<file path="src/rtl/aud_pkg.sv">
// Shared types and constants for the I2S audio recorder.
// Includes the peak-magnitude helper used when AUD_REC_PEAK_EN is defined.
package aud_pkg;

    localparam int SAMPLE_W = 16;
    localparam int ADDR_W   = 20;
    localparam logic [ADDR_W-1:0] ADDR_MAX = 20'hFFFFF;

    typedef enum logic [2:0] {
        IDLE   = 3'd0,
        WAIT_L = 3'd1,
        SKIP   = 3'd2,
        SHIFT  = 3'd3,
        WRITE  = 3'd4,
        WAIT_H = 3'd5,
        PAUSE  = 3'd6
    } state_t;

    // Magnitude of a signed sample; -32768 saturates so the result fits 15 bits.
    function automatic logic [SAMPLE_W-1:0] abs_sat(input logic [SAMPLE_W-1:0] smp);
        logic [SAMPLE_W-1:0] mag;
        if (smp == 16'h8000) begin
            mag = 16'h7FFF;
        end else if (smp[SAMPLE_W-1]) begin
            mag = (~smp) + 16'd1;
        end else begin
            mag = smp;
        end
        return mag;
    endfunction

endpackage

</file>
<file path="src/rtl/aud_recorder_i2s_shift_rx.sv">
// Serial-to-parallel receiver for one 16-bit I2S word, MSB first, on the falling BCLK edge.
module i2s_shift_rx
    import aud_pkg::*;
(
    input  logic                i_clk,
    input  logic                i_rst_n,
    input  logic                shift_en,
    input  logic                clr,
    input  logic                din,
    output logic                done,
    output logic [SAMPLE_W-1:0] sample
);

    logic [SAMPLE_W-2:0] sr_r;
    logic [3:0]          cnt_r;

    // Shift register and bit counter; the 16th bit goes straight to the output word.
    always_ff @(negedge i_clk or negedge i_rst_n) begin
        if (!i_rst_n) begin
            sr_r  <= {(SAMPLE_W-1){1'b0}};
            cnt_r <= 4'd0;
        end else if (clr) begin
            sr_r  <= {(SAMPLE_W-1){1'b0}};
            cnt_r <= 4'd0;
        end else if (shift_en) begin
            sr_r  <= {sr_r[SAMPLE_W-3:0], din};
            cnt_r <= cnt_r + 4'd1;
        end
    end

    assign done   = shift_en && (cnt_r == 4'd15);
    assign sample = {sr_r, din};

endmodule

</file>
<file path="src/rtl/aud_recorder.sv">
// I2S left-channel recorder writing 16-bit samples to SRAM, clocked on falling BCLK.
// Optional peak tracking is enabled with the AUD_REC_PEAK_EN macro.
module aud_recorder
    import aud_pkg::*;
(
    input  logic                i_clk,
    input  logic                i_rst_n,
    input  logic                i_lrc,
    input  logic                i_data,
    input  logic                i_start,
    input  logic                i_pause,
    input  logic                i_stop,
    output logic [ADDR_W-1:0]   o_address,
    output logic [SAMPLE_W-1:0] o_data,
    output logic                o_we,
    output logic [ADDR_W-1:0]   o_length,
    output logic                o_full,
    output logic [SAMPLE_W-1:0] o_peak
);

    state_t              state_r, state_nxt_s;
    logic                lrc_r;
    logic [ADDR_W-1:0]   addr_r, addr_nxt_s;
    logic [ADDR_W-1:0]   len_r, len_nxt_s;
    logic                full_r, full_nxt_s;
    logic [SAMPLE_W-1:0] data_r, data_nxt_s;
    logic                we_r;
    logic                frame_start_s, recording_s;
    logic                rx_done_s;
    logic [SAMPLE_W-1:0] rx_sample_s;

    assign frame_start_s = lrc_r && !i_lrc;
    assign recording_s   = (state_r == WAIT_L) || (state_r == SKIP) || (state_r == SHIFT) ||
                           (state_r == WRITE)  || (state_r == WAIT_H);

    i2s_shift_rx u_rx (
        .i_clk    (i_clk),
        .i_rst_n  (i_rst_n),
        .shift_en (state_r == SHIFT),
        .clr      (state_r != SHIFT),
        .din      (i_data),
        .done     (rx_done_s),
        .sample   (rx_sample_s)
    );

    // Next-state and counter logic; a strobed write is always accounted for on WRITE exit.
    always_comb begin
        state_nxt_s = state_r;
        addr_nxt_s  = addr_r;
        len_nxt_s   = len_r;
        full_nxt_s  = full_r;
        data_nxt_s  = data_r;

        if (state_r == WRITE) begin
            len_nxt_s = (len_r == ADDR_MAX) ? len_r : len_r + 20'd1;
            if (addr_r == ADDR_MAX) begin
                full_nxt_s = 1'b1;
            end else begin
                addr_nxt_s = addr_r + 20'd1;
            end
        end else begin
            len_nxt_s = len_r;
        end

        if ((i_stop && (state_r != IDLE)) || ((state_r == WRITE) && (addr_r == ADDR_MAX))) begin
            state_nxt_s = IDLE;
        end else if (i_pause && recording_s) begin
            state_nxt_s = PAUSE;
        end else if (i_start && ((state_r == IDLE) || (state_r == PAUSE))) begin
            state_nxt_s = WAIT_L;
            if (state_r == IDLE) begin
                addr_nxt_s = {ADDR_W{1'b0}};
                len_nxt_s  = {ADDR_W{1'b0}};
                full_nxt_s = 1'b0;
            end else begin
                addr_nxt_s = addr_r;
            end
        end else begin
            case (state_r)
                WAIT_L:  state_nxt_s = frame_start_s ? SKIP : WAIT_L;
                SKIP:    state_nxt_s = SHIFT;
                SHIFT: begin
                    if (rx_done_s) begin
                        state_nxt_s = WRITE;
                        data_nxt_s  = rx_sample_s;
                    end else begin
                        state_nxt_s = SHIFT;
                    end
                end
                WRITE:   state_nxt_s = WAIT_H;
                WAIT_H:  state_nxt_s = i_lrc ? WAIT_L : WAIT_H;
                default: state_nxt_s = state_r;
            endcase
        end
    end

    // State, LR-clock history and output registers.
    always_ff @(negedge i_clk or negedge i_rst_n) begin
        if (!i_rst_n) begin
            state_r <= IDLE;
            lrc_r   <= 1'b0;
            addr_r  <= {ADDR_W{1'b0}};
            len_r   <= {ADDR_W{1'b0}};
            full_r  <= 1'b0;
            data_r  <= {SAMPLE_W{1'b0}};
            we_r    <= 1'b0;
        end else begin
            state_r <= state_nxt_s;
            lrc_r   <= i_lrc;
            addr_r  <= addr_nxt_s;
            len_r   <= len_nxt_s;
            full_r  <= full_nxt_s;
            data_r  <= data_nxt_s;
            we_r    <= (state_nxt_s == WRITE);
        end
    end

    assign o_address = addr_r;
    assign o_length  = len_r;
    assign o_full    = full_r;
    assign o_data    = data_r;
    assign o_we      = we_r;

`ifdef AUD_REC_PEAK_EN
    logic [SAMPLE_W-1:0] peak_r;
    logic [SAMPLE_W-1:0] mag_s;

    assign mag_s = abs_sat(data_r);

    // Peak magnitude since the last fresh take, folded in as the write completes.
    always_ff @(negedge i_clk or negedge i_rst_n) begin
        if (!i_rst_n) begin
            peak_r <= {SAMPLE_W{1'b0}};
        end else if (i_start && (state_r == IDLE)) begin
            peak_r <= {SAMPLE_W{1'b0}};
        end else if ((state_r == WRITE) && (mag_s > peak_r)) begin
            peak_r <= mag_s;
        end
    end

    assign o_peak = peak_r;
`else
    assign o_peak = {SAMPLE_W{1'b0}};
`endif

endmodule

</file>
<file path="config.mk">
export PLATFORM = ihp-sg13g2
export DESIGN_NAME = aud_recorder
export DESIGN_NICKNAME = d
export VERILOG_FILES = /design/src/rtl/aud_pkg.sv /design/src/rtl/aud_recorder_i2s_shift_rx.sv /design/src/rtl/aud_recorder.sv
export SDC_FILE = /design/constraint.sdc
export NUM_CORES = 1
export LEC_CHECK = 0
export BUFFER_PORTS_ARGS = -buffer_cell sg13g2_buf_2
export CAP_MARGIN = 20
export CORE_MARGIN = 25
export CORE_UTILIZATION = 40
export CTS_CLUSTER_DIAMETER = 100
export CTS_CLUSTER_SIZE = 7
export DETAILED_ROUTE_END_ITERATION = 10
export GPL_ROUTABILITY_DRIVEN = 1
export PLACE_DENSITY = 0.72
export SKIP_CTS_REPAIR_TIMING = 1
export SYNTH_ARGS = -nofsm -noshare
export SYNTH_HDL_FRONTEND = slang
export SYNTH_SLANG_ARGS = --single-unit
</file>
<file path="constraint.sdc">
create_clock -name i_clk -period 1.5 [get_ports i_clk]
set_input_delay 0.075 -clock i_clk [delete_from_list [all_inputs] [get_ports i_clk]]
set_output_delay 0.075 -clock i_clk [all_outputs]
set_load 0.02 [all_outputs]
</file>
# == Word-level counts from Yosys, hierarchy flattened ==
# Cells that the tools add are included.
# Widths: inputs -> output; s select.
# word_totals
wordCells,73
ram_bits,0
regBits,81
latch_bits,0
input_bits,7
mem_count,0
romBits,0
# op_classes
addsub,3
n_bitwise,3
div_mod_pow,0
n_shift,0
n_lt_le_gt_ge,0
n_eq_ne,12
reduce_logical,17
mul,0
mux,29
# ops
operator,count
$mux 20,12
$add 20x1->20 const B,2
$eq 20x20->1 const B,2
$mux 15,2
$mux 3,5
$pmux 3 s5,1
$eq 3x3->1 const B,4
$mux 4,2
$eq 3x2->1 const B,2
$logic_and 1x1->1,6
$logic_or 1x1->1,6
$mux 1,6
$reduce_and 5->1,1
$add 4x1->4 const B,1
$eq 4x4->1 const B,1
$ne 4x4->1 const B,1
$eq 3x1->1 const B,1
$logic_not 3->1,1
$ne 3x2->1 const B,1
$not 1->1,3
$reduce_bool 3->1,1
$mux 2,1
$reduce_bool 2->1,1
$logic_not 1->1,1

# == Depth between registers and ports, before layout ==
# Gate-level depths: netlist of run 1.
# logic_depth
depth_word,9
mapped_depth,8
mapped_depth_nobuf,5

# == Modules after synthesis ==
# A second synthesis of run 1 with hierarchy kept.
# unflattened
hier_cells,405
hier_area_um2,7252.1
# by_module_without_submodules
mod,cells_each,seq_area_each_um2,n_inst,area_each_um2
aud_recorder,320,3037.3,1,5729.8
i2s_shift_rx,85,930.8,1,1522.3

==> qor.csv, run 1 <==
stage,metric,value,unit
timing,setup_viol,1,
routing,ant_nets,0,
layout,regArea,0.00405,sq mm
run_status,status,"finished, violations left",
synthesis,synth_area_per_cell,17.8,sq um
synthesis,synth_area_leaders,"dfrbpq_1 55%, mux2_1 5.3%, a21oi_1 5.1%, and2_1 3.4%, o21ai_1 3.2%",
floorplanning,die-area,0.0338,sq mm
timing,rsz0062_at_grt,yes,
worst_hold_path,hold_class,flop to flop,
routing,wl_per_cell,25.4,um
floorplanning,tap_cells,0,
power_and_ir_drop,p_leak,506,nW
synthesis,yosysSeqAreaShare,0.555,
synthesis,synth_flop_cell,dfrbpq_1,
routing,via_per_inst,5.71,
synthesis,synth_cell_types,34,
timing,max_slew_margin,0.870,
critical_path,critPathKind,flop to primary output,
global_routing,grt_start_max_net_pins,17,
synthesis,synth_top_area_frac,0.555,
cts,htreeDepth,4,
placement,gp_congestion,0.539,
routing,dr_total_vias,3872,
timing,hold_viol_final,0,
critical_path,r2r_cells,7,
placement,hpwl,11300,um
placement,placed_area,0.00831,sq mm
layout,finish.utilization,0.609,
timing,finalMaxSlewViolations,0,
global_routing,grt_first_pass_wirelength,24500,um
synthesis,ys_seq_elements,81,
floorplanning,dieWidth,184,um
cts,cts_root_buf,buf_4,
run_status,violations,"max-fanout violations, negative setup slack",
critical_path,path_max_fanout,4,
floorplanning,die_height,184,um
cts,tritoncts,built,
layout,final_nets,672,
synthesis,synthCells,401,
timing,setup_ws,-0.0170,ns
floorplanning,fp.coreArea,0.0171,sq mm
critical_path,worstPathArrival,1.44,ns
critical_path,start_kind,flop,
floorplanning,rows,34,
worst_hold_path,hold_depth,1,
power_and_ir_drop,vdd_drop_max,3.28,mV
layout,fillerInstances,865,
routing,drtPass1Iterations,4,
cts,cts_inserted_buffers,17,
global_routing,gr-total-overflow,0,
layout,drive_gt1_frac,0.239,
cts,cts.sinks,81,
global_routing,grt_use_total,0.0633,
critical_path,endpoint_kind,primary output,
flow_run,maxCapViolCount,0,
synthesis,netlist_area,0.00716,sq mm
routing,routed_wirelength,17200,um
timing,worstMarginPinSlew,0.327,ns
layout,syn2layout_area_growth,45.5,%
synthesis,yosys_warnings,1,
routing,route.detailed.drc,0,
cts,clock_latency,0.33,ns
floorplanning,io_pins,81,
global_routing,antenna_found_initial,0,
cts,cts.clk_slew.worst_paths,0.03,ns
synthesis,yosys.area.top_type,dfrbpq_1,
layout,final_area,0.0104,sq mm
routing,drt_iter0_drc,331,
cts,cts_buffer_depth,2,
timing,final.setup_skew,0.0143,ns
critical_path,worstPathRequired,1.42,ns
layout,antenna_cells,0,
power_and_ir_drop,power,6.47,mW
global_routing,first_global_vias,3642,
placement,io_buffers,64,
timing,drv_fanout,1,
layout,multi_input_area,0.00287,sq mm
floorplanning,start_util,0.419,
power_and_ir_drop,powerDensity,621,mW/mm^2
==> per-layer routing <==
metal | wire (um) | vias to the layer above | global-route usage
Metal5 | 0 | - | 0
Metal4 | 882 | 0 | 0.00266
Metal3 | 6780 | 129 | 0.0899
Metal2 | 9550 | 1753 | 0.170
Metal1 | - | 1990 | -
==> worst paths after layout <==
check / startpoint / endpoint / slack, ns
worst max-delay path: o_address[10] / o_address[10] / -0.02
worst min-delay path: u_rx.sr_r[10] / u_rx.sr_r[11] / 0.27
worst max register to register: o_address[0] / o_address[9] / 0.07
worst min register to register: u_rx.sr_r[10] / u_rx.sr_r[11] / 0.27
max in group asynchronous: i_rst_n / o_data[15] / 0.27
min in group asynchronous: i_rst_n / o_address[5] / 0.77
==> Yosys cell counts, types with 11 or more instances <==
master    count
nand3_1      16
buf_1        26
inv_1        12
and2_1       27
nor2b_1      11
o21ai_1      25
a21oi_1      40
xor2_1       12
mux2_1       21
dfrbpq_1     81
nor2_1       22
nand4_1      19
nand2_1      25
==> cell families (layout without fill, tap and decap cells) <==
logic type                after synthesis  count (layout)  share of synthesized area
AOI/OAI and AO/OA                      74              74                     0.0986
xor gates and xnor gates               13              13                     0.0264
buffers and inverters                  45             307                     0.0456
DFF                                    81              81                      0.555
muxes                                  21              21                     0.0532
other                                   1              16                    0.00101
and+or+nand+nor                       166             166                      0.221
==> area by class of cell <==
type | instances | share of cell area
repair buffers | 182 | 0.230
multi-input cells | 274 | 0.276
inverters | 12 | 0.00645
flip-flops and latches | 81 | 0.389
clock inverters | 96 | 0.0502
clock buffers | 17 | 0.0377
tie cells | 16 | 0.0112
==> flip-flops by register name, indices dropped and copies added, names as in the netlist <==
signal      cells
u_rx.sr_r      15
o_full          1
o_length       20
o_data         16
state_r         3
o_address      20
o_we            1
u_rx.cnt_r      4
lrc_r           1
==> critical path, cell delays in order (launching register included) <==
cell      delay (ns)
dfrbpq_2        0.21
buf_8           0.09
buf_8           0.07
==> power breakdown <==
part	internal, mW	total (mW)	switching [mW]
Clock	1.00	1.95	0.941
Sequential	3.20	3.34	0.147
Combinational	0.553	1.18	0.626
Total	4.75	6.47	1.71
==> layout by cell type (no fill, tap or decap), drive strengths merged, types with 8 or more instances in the layout <==
cell type	instances
nor3	9
nand3	16
nand2	26
tielo	16
mux2	21
nor2	24
a21oi	41
nand4	19
and4	8
xor2	12
nor2b	11
and2	27
dfrbpq	81
buf	199
inv	108
o21ai	25
==> metrics by stage <==
step | std cells | worst slack, ns | TNS [ns] | hold WS, ns
floorplan | 416 | -0.0773 | -0.902 | 0.254
global placement | 511 | -0.181 | -7.00 | 0.262
detailed placement | 512 | -0.202 | -8.52 | 0.266
CTS | 624 | -0.119 | -0.918 | 0.271
global route | 678 | -0.0673 | -0.484 | 0.281
finish | 678 | -0.0170 | -0.0170 | 0.269
(Power assumes the default switching activity.)
==> run 2, diff against run 1 <==
--- a/config.mk
+++ b/config.mk
@@ -8,12 +8,12 @@
 export BUFFER_PORTS_ARGS = -buffer_cell sg13g2_buf_2
 export CAP_MARGIN = 20
 export CORE_MARGIN = 25
-export CORE_UTILIZATION = 40
+export CORE_UTILIZATION = 55
 export CTS_CLUSTER_DIAMETER = 100
 export CTS_CLUSTER_SIZE = 7
 export DETAILED_ROUTE_END_ITERATION = 10
 export GPL_ROUTABILITY_DRIVEN = 1
-export PLACE_DENSITY = 0.72
+export PLACE_DENSITY = 0.91
 export SKIP_CTS_REPAIR_TIMING = 1
 export SYNTH_ARGS = -nofsm -noshare
 export SYNTH_HDL_FRONTEND = slang
==> run 2 against run 1 <==
Against the previous run: the run still ends with max-fanout violations, negative setup slack unresolved; via count increased by 7.5%; critical endpoint is now o_address[5]; highest routed layer is now Metal5; largest cell class unchanged; first-iteration DRC count increased by 77%; wire length increased by 11%; final cell count decreased by 2.4%; hold slack improved by 0.0027 ns.
==> qor.csv, run 2 (synthesis gave the netlist of run 1 again) <==
stage,metric,value,unit,change
run_status,status,"finished, violations left",,
run_status,violations,"max-fanout violations, negative setup slack",,
global_routing,antenna_found_initial,0,,unchanged
floorplanning,rows,29,,-15%
routing,dr_wl_metal4,2080,um,+140%
layout,antenna_cells,0,,unchanged
layout,multi_input_area,0.00287,sq mm,unchanged
timing,drv_fanout,1,,unchanged
critical_path,r2r_cells,6,,-1
timing,setup_viol,3,,+2
cts,clock_latency,0.35,ns,+0.02 ns
worst_hold_path,hold_depth,1,,unchanged
cts,cts.sinks,81,,unchanged
cts,cts.clk_slew.worst_paths,0.05,ns,+0.02 ns
timing,final.setup_skew,0.0294,ns,+0.0151 ns
layout,final_common_cell,inv_1,,
floorplanning,die-area,0.0269,sq mm,-20%
layout,syn2layout_area_growth,43.2,%,
critical_path,critPathKind,flop to primary output,,
critical_path,path_buf_inv,1,,-1
critical_path,worstPathRequired,1.42,ns,about the same
power_and_ir_drop,vdd_drop_max,8.76,mV,+170%
worst_hold_path,hold_path_end,u_rx.sr_r[13],,
flow_run,maxCapViolCount,0,,unchanged
routing,drt_iter0_drc,587,,+77%
routing,routed_wirelength,19100,um,+11%
critical_path,cp_top_family,flip-flops,,
cts,tritoncts,built,,
placement,hpwl,11500,um,+1.7%
placement,io_buffers,64,,unchanged
worst_hold_path,worstHoldStart,u_rx.sr_r[12],,
cts,htreeDepth,4,,unchanged
worst_hold_path,hold_class,flop to flop,,
placement,post-place-ws,-0.205,ns,-0.00278 ns
timing,finalMaxSlewViolations,0,,unchanged
floorplanning,fp.coreArea,0.0124,sq mm,-27%
critical_path,endpoint_kind,primary output,,
power_and_ir_drop,p_leak,239,nW,-53%
routing,wl_per_cell,28.9,um,+14%
timing,finalCritPeriodShare,1.01,,
layout,drive_gt1_frac,0.242,,+0.00275
critical_path,timing.rr.end,o_length[17],,
critical_path,crit_start,o_address[5],,
timing,worstMarginPinSlew,0.338,ns,+0.0113 ns
cts,cts_inserted_buffers,17,,unchanged
layout,final_nets,656,,-2.4%
floorplanning,dieWidth,164,um,-11%
timing,max_slew_margin,0.865,,-0.00450
timing,max_freq,664,MHz,
power_and_ir_drop,powerDensity,644,mW/mm^2,+3.7%
power_and_ir_drop,power,6.60,mW,+2.1%
floorplanning,die_height,164,um,-11%
global_routing,gr-total-overflow,0,,unchanged
timing,hold_slack,0.272,ns,+0.00275 ns
critical_path,cp_cell_sequence,buf_8,,
layout,final_cell_mix,"107 x inv_1, 78 x buf_1, 72 x buf_8",,
routing,route.metal3.wl,6850,um,+1.0%
cts,cts_root_buf,buf_4,,
global_routing,grt_first_pass_wirelength,23900,um,-2.4%
routing,routed.top_layer,Metal5,,
timing,rsz0062_at_grt,yes,,
cts,cts_buffer_depth,2,,unchanged
critical_path,slowest_delay,0.24,ns,+0.03 ns
floorplanning,io_pins,81,,unchanged
critical_path,cp_slowest_cell,dfrbpq_2,,
critical_path,rrSetupSlack,-0.01,ns,-0.08 ns
floorplanning,start_util,0.576,,+0.157
global_routing,first_global_vias,3553,,-2.4%
routing,drtPass1Iterations,7,,+3
routing,via_per_inst,6.29,,+10%
routing,route.detailed.drc,0,,unchanged
routing,dr_total_vias,4163,,+7.5%
timing,hold_viol_final,0,,unchanged
global_routing,grt_start_max_net_pins,17,,unchanged
critical_path,worstPathArrival,1.44,ns,about the same
floorplanning,tap_cells,0,,unchanged
timing,setup_ws,-0.0123,ns,+0.00464 ns
critical_path,r2r_start,o_length[0],,
layout,fillerInstances,413,,-52%
critical_path,path_max_fanout,5,,+1
timing,min_period,1.51,ns,
routing,wl_metal2,10200,um,+6.4%
placement,gp_congestion,0.508,,-5.7%
routing,ant_nets,0,,unchanged
critical_path,start_kind,flop,,
global_routing,grt_use_total,0.0786,,+0.0153
layout,regArea,0.00405,sq mm,about the same
run 2: per-stage QoR:
step | utilization | cell area, sq um | std cells | setup TNS (ns)
6_report | 0.825 | 10200 | 662 | -0.0204
4_1_cts | 0.736 | 9140 | 624 | -0.802
3_3_place_gp | 0.663 | 8240 | 512 | -4.73
5_1_grt | 0.825 | 10200 | 662 | -1.39
3_5_place_dp | 0.663 | 8240 | 512 | -6.80
2_1_floorplan | - | 7360 | 416 | -0.902
run 2: how the worst max path moves through the flow:
stage / end / slack (ns) / cells past startpoint
6_report: o_address[5] / -0.01 / 1
5_1_grt: o_length[17] / -0.09 / 6
3_5_place_dp: o_address[2] / -0.20 / 7
3_3_place_gp: o_address[7] / -0.14 / 7
4_1_cts: o_length[0] / -0.16 / 2
2_1_floorplan: o_length[10] / -0.08 / 5
run 2: where the power goes:
group          total (mW)  switching (mW)  internal, mW
clock network        2.00           0.991          1.01
registers            3.35           0.159          3.19
logic                1.25           0.681         0.569
run 2: final cells by class:
type | count | share of cell area
sequential | 81 | 0.395
multi-input combinational | 274 | 0.280
timing repair buffer | 166 | 0.217
clock inverter | 96 | 0.0510
clock buffer | 17 | 0.0383
tie | 16 | 0.0113
inverter | 12 | 0.00655
run 2: metal layers:
metal / track usage / up-vias
Metal5: 0 / -
Metal4: 0 / 11
Metal3: 0.108 / 276
Metal2: 0.220 / 1917
Metal1: - / 1959
==> run 3, diff against run 2 <==
--- a/config.mk
+++ b/config.mk
@@ -8,12 +8,12 @@
 export BUFFER_PORTS_ARGS = -buffer_cell sg13g2_buf_2
 export CAP_MARGIN = 20
 export CORE_MARGIN = 25
-export CORE_UTILIZATION = 55
+export CORE_UTILIZATION = 50
 export CTS_CLUSTER_DIAMETER = 100
 export CTS_CLUSTER_SIZE = 7
 export DETAILED_ROUTE_END_ITERATION = 10
 export GPL_ROUTABILITY_DRIVEN = 1
-export PLACE_DENSITY = 0.91
+export PLACE_DENSITY = 0.85
 export SKIP_CTS_REPAIR_TIMING = 1
 export SYNTH_ARGS = -nofsm -noshare
 export SYNTH_HDL_FRONTEND = slang
==> run 3 against run 2 <==
Against the previous run: register-to-register slack about the same; global-route usage decreased by 0.54 points; the flow still finishes with violations (max-fanout violations, negative setup slack); setup slack got worse by 0.027 ns; critical endpoint is now o_length[0]; largest power group unchanged; power is 0.91% lower; final cell count fell by 3.3%; clock skew fell by 0.0039 ns; non-clock buffer count decreased by 22; sequential power about the same.
==> qor.csv, run 3 (synthesis gave the netlist of run 1 again) <==
stage,metric,value,unit,change
run_status,status,"finished, violations left",,
run_status,violations,"max-fanout violations, negative setup slack",,
layout,fillerInstances,565,,+37%
routing,dr_wl_metal4,1120,um,-46%
layout,instances_no_fill,640,,-3.3%
floorplanning,start_util,0.513,,-0.0633
placement,gp_congestion,0.536,,+5.5%
cts,cts_root_buf,buf_4,,
routing,ant_nets,0,,unchanged
placement,placed_cells,499,,-2.5%
cts,clock_latency,0.35,ns,about the same
routing,dr_total_vias,3929,,-5.6%
critical_path,endpoint_kind,primary output,,
floorplanning,die-area,0.0288,sq mm,+6.9%
layout,final_common_cell,inv_1,,
routing,routed_wirelength,17800,um,-6.7%
routing,wl_metal2,10000,um,-1.6%
layout,antenna_cells,0,,unchanged
floorplanning,tap_cells,0,,unchanged
critical_path,crit_start,o_length[0],,
global_routing,antenna_found_initial,0,,unchanged
cts,cts.clk_slew.worst_paths,0.03,ns,-0.02 ns
critical_path,worstPathArrival,1.46,ns,+0.02 ns
routing,drtPass1Iterations,5,,-2
floorplanning,die_height,170,um,+3.4%
power_and_ir_drop,p_leak,335,nW,+40%
cts,cts_inserted_buffers,17,,unchanged
floorplanning,dieWidth,170,um,+3.4%
layout,drive_gt1_frac,0.252,,+0.00987
placement,hpwl,11200,um,-2.2%
worst_hold_path,worstHoldStart,u_rx.sr_r[0],,
flow_run,maxCapViolCount,0,,unchanged
global_routing,first_global_vias,3591,,+1.1%
critical_path,path_max_fanout,5,,unchanged
critical_path,rrSetupSlack,-0.01,ns,about the same
worst_hold_path,hold_path_end,u_rx.sr_r[1],,
global_routing,gr-total-overflow,0,,unchanged
layout,regArea,0.00405,sq mm,about the same
layout,finish.utilization,0.727,,-0.0978
timing,setup_viol,3,,unchanged
timing,hold_viol_final,0,,unchanged
critical_path,critPathKind,flop to primary output,,
power_and_ir_drop,powerDensity,645,mW/mm^2,about the same
timing,rsz0062_at_grt,yes,,
critical_path,worstPathRequired,1.42,ns,about the same
layout,multi_input_area,0.00287,sq mm,unchanged
cts,cts.sinks,81,,unchanged
floorplanning,rows,31,,+6.9%
timing,setup_ws,-0.0396,ns,-0.0273 ns
critical_path,start_kind,flop,,
global_routing,grt_use_total,0.0732,,-0.00544
routing,route.detailed.drc,0,,unchanged
routing,via_per_inst,6.14,,-2.4%
timing,max_slew_margin,0.869,,+0.00373
placement,io_buffers,64,,unchanged
cts,tritoncts,built,,
routing,routed.top_layer,Metal4,,
floorplanning,io_pins,81,,unchanged
layout,final_nets,634,,-3.4%
global_routing,grt_start_max_net_pins,17,,unchanged
cts,htreeDepth,4,,unchanged
timing,worstMarginPinSlew,0.329,ns,-0.00934 ns
routing,drt_iter0_drc,406,,-31%
critical_path,r2r_cells,7,,+1
timing,final.setup_skew,0.0255,ns,-0.00388 ns
critical_path,r2r_start,o_address[3],,
routing,route.metal3.wl,6710,um,-2.0%
timing,drv_fanout,1,,unchanged
timing,finalMaxSlewViolations,0,,unchanged
worst_hold_path,hold_depth,1,,unchanged
floorplanning,fp.coreArea,0.0139,sq mm,+12%
layout,syn2layout_area_growth,41.7,%,
power_and_ir_drop,vdd_drop_max,9.42,mV,+7.5%
cts,cts_buffer_depth,2,,unchanged
critical_path,timing.rr.end,state_r[0],,
global_routing,grt_first_pass_wirelength,24000,um,+0.39%
routing,wl_per_cell,27.8,um,-3.5%
worst_hold_path,hold_class,flop to flop,,
layout,final_cell_mix,"107 x inv_1, 73 x buf_8, 57 x buf_1",,
==> run 3: cell count changes in the layout (fill, tap and decap cells not counted) <==
cell / change
buf_1: -21
buf_16: +1
buf_2: -4
buf_4: +1
buf_8: +1
dfrbpq_1: -2
dfrbpq_2: +2
==> run 3: worst max path at each step <==
stage	to	slack, ns
after global placement	o_address[15]	-0.14
after detailed placement	o_address[14]	-0.23
after floorplan	o_length[10]	-0.08
after CTS	o_length[0]	-0.16
final	o_length[0]	-0.04
after global routing	state_r[0]	-0.1
==> run 3: critical path: stages, from the launching register on <==
cell and delay (ns):
dfrbpq_2 0.22, buf_8 0.10, buf_8 0.07
==> run 3: area by class of cell <==
cell class / count / area share
inverters: 12 / 0.00662
clock inverters: 96 / 0.0515
tie cells: 16 / 0.0114
flip-flops and latches: 81 / 0.400
repair buffers: 144 / 0.209
clock buffers: 17 / 0.0386
multi-input cells: 274 / 0.283
==> run 3: power breakdown <==
part           total (mW)  internal [mW]  switching [mW]
clock network        1.98           1.01           0.970
registers            3.36           3.19           0.167
logic                1.20          0.557           0.645
==> run 3: routing by layer <==
metal	up-vias	global-route usage
Metal2	1819	0.202
Metal1	1906	-
Metal4	0	0
Metal3	204	0.102
Metal5	-	0
==> run 3: per-stage QoR <==
step           instance area (sq um)  setup TNS [ns]  worst slack, ns  hold slack [ns]  power, mW
2_1_floorplan                   7360          -0.902          -0.0773            0.254       4.16
3_3_place_gp                    8220           -5.31           -0.137            0.260       4.44
3_5_place_dp                    8220           -7.54           -0.230            0.260       4.49
4_1_cts                         9130          -0.702           -0.161            0.268       6.16
5_1_grt                        10100          -0.626          -0.0956            0.277       6.87
6_report                       10100         -0.0643          -0.0396            0.264       6.54
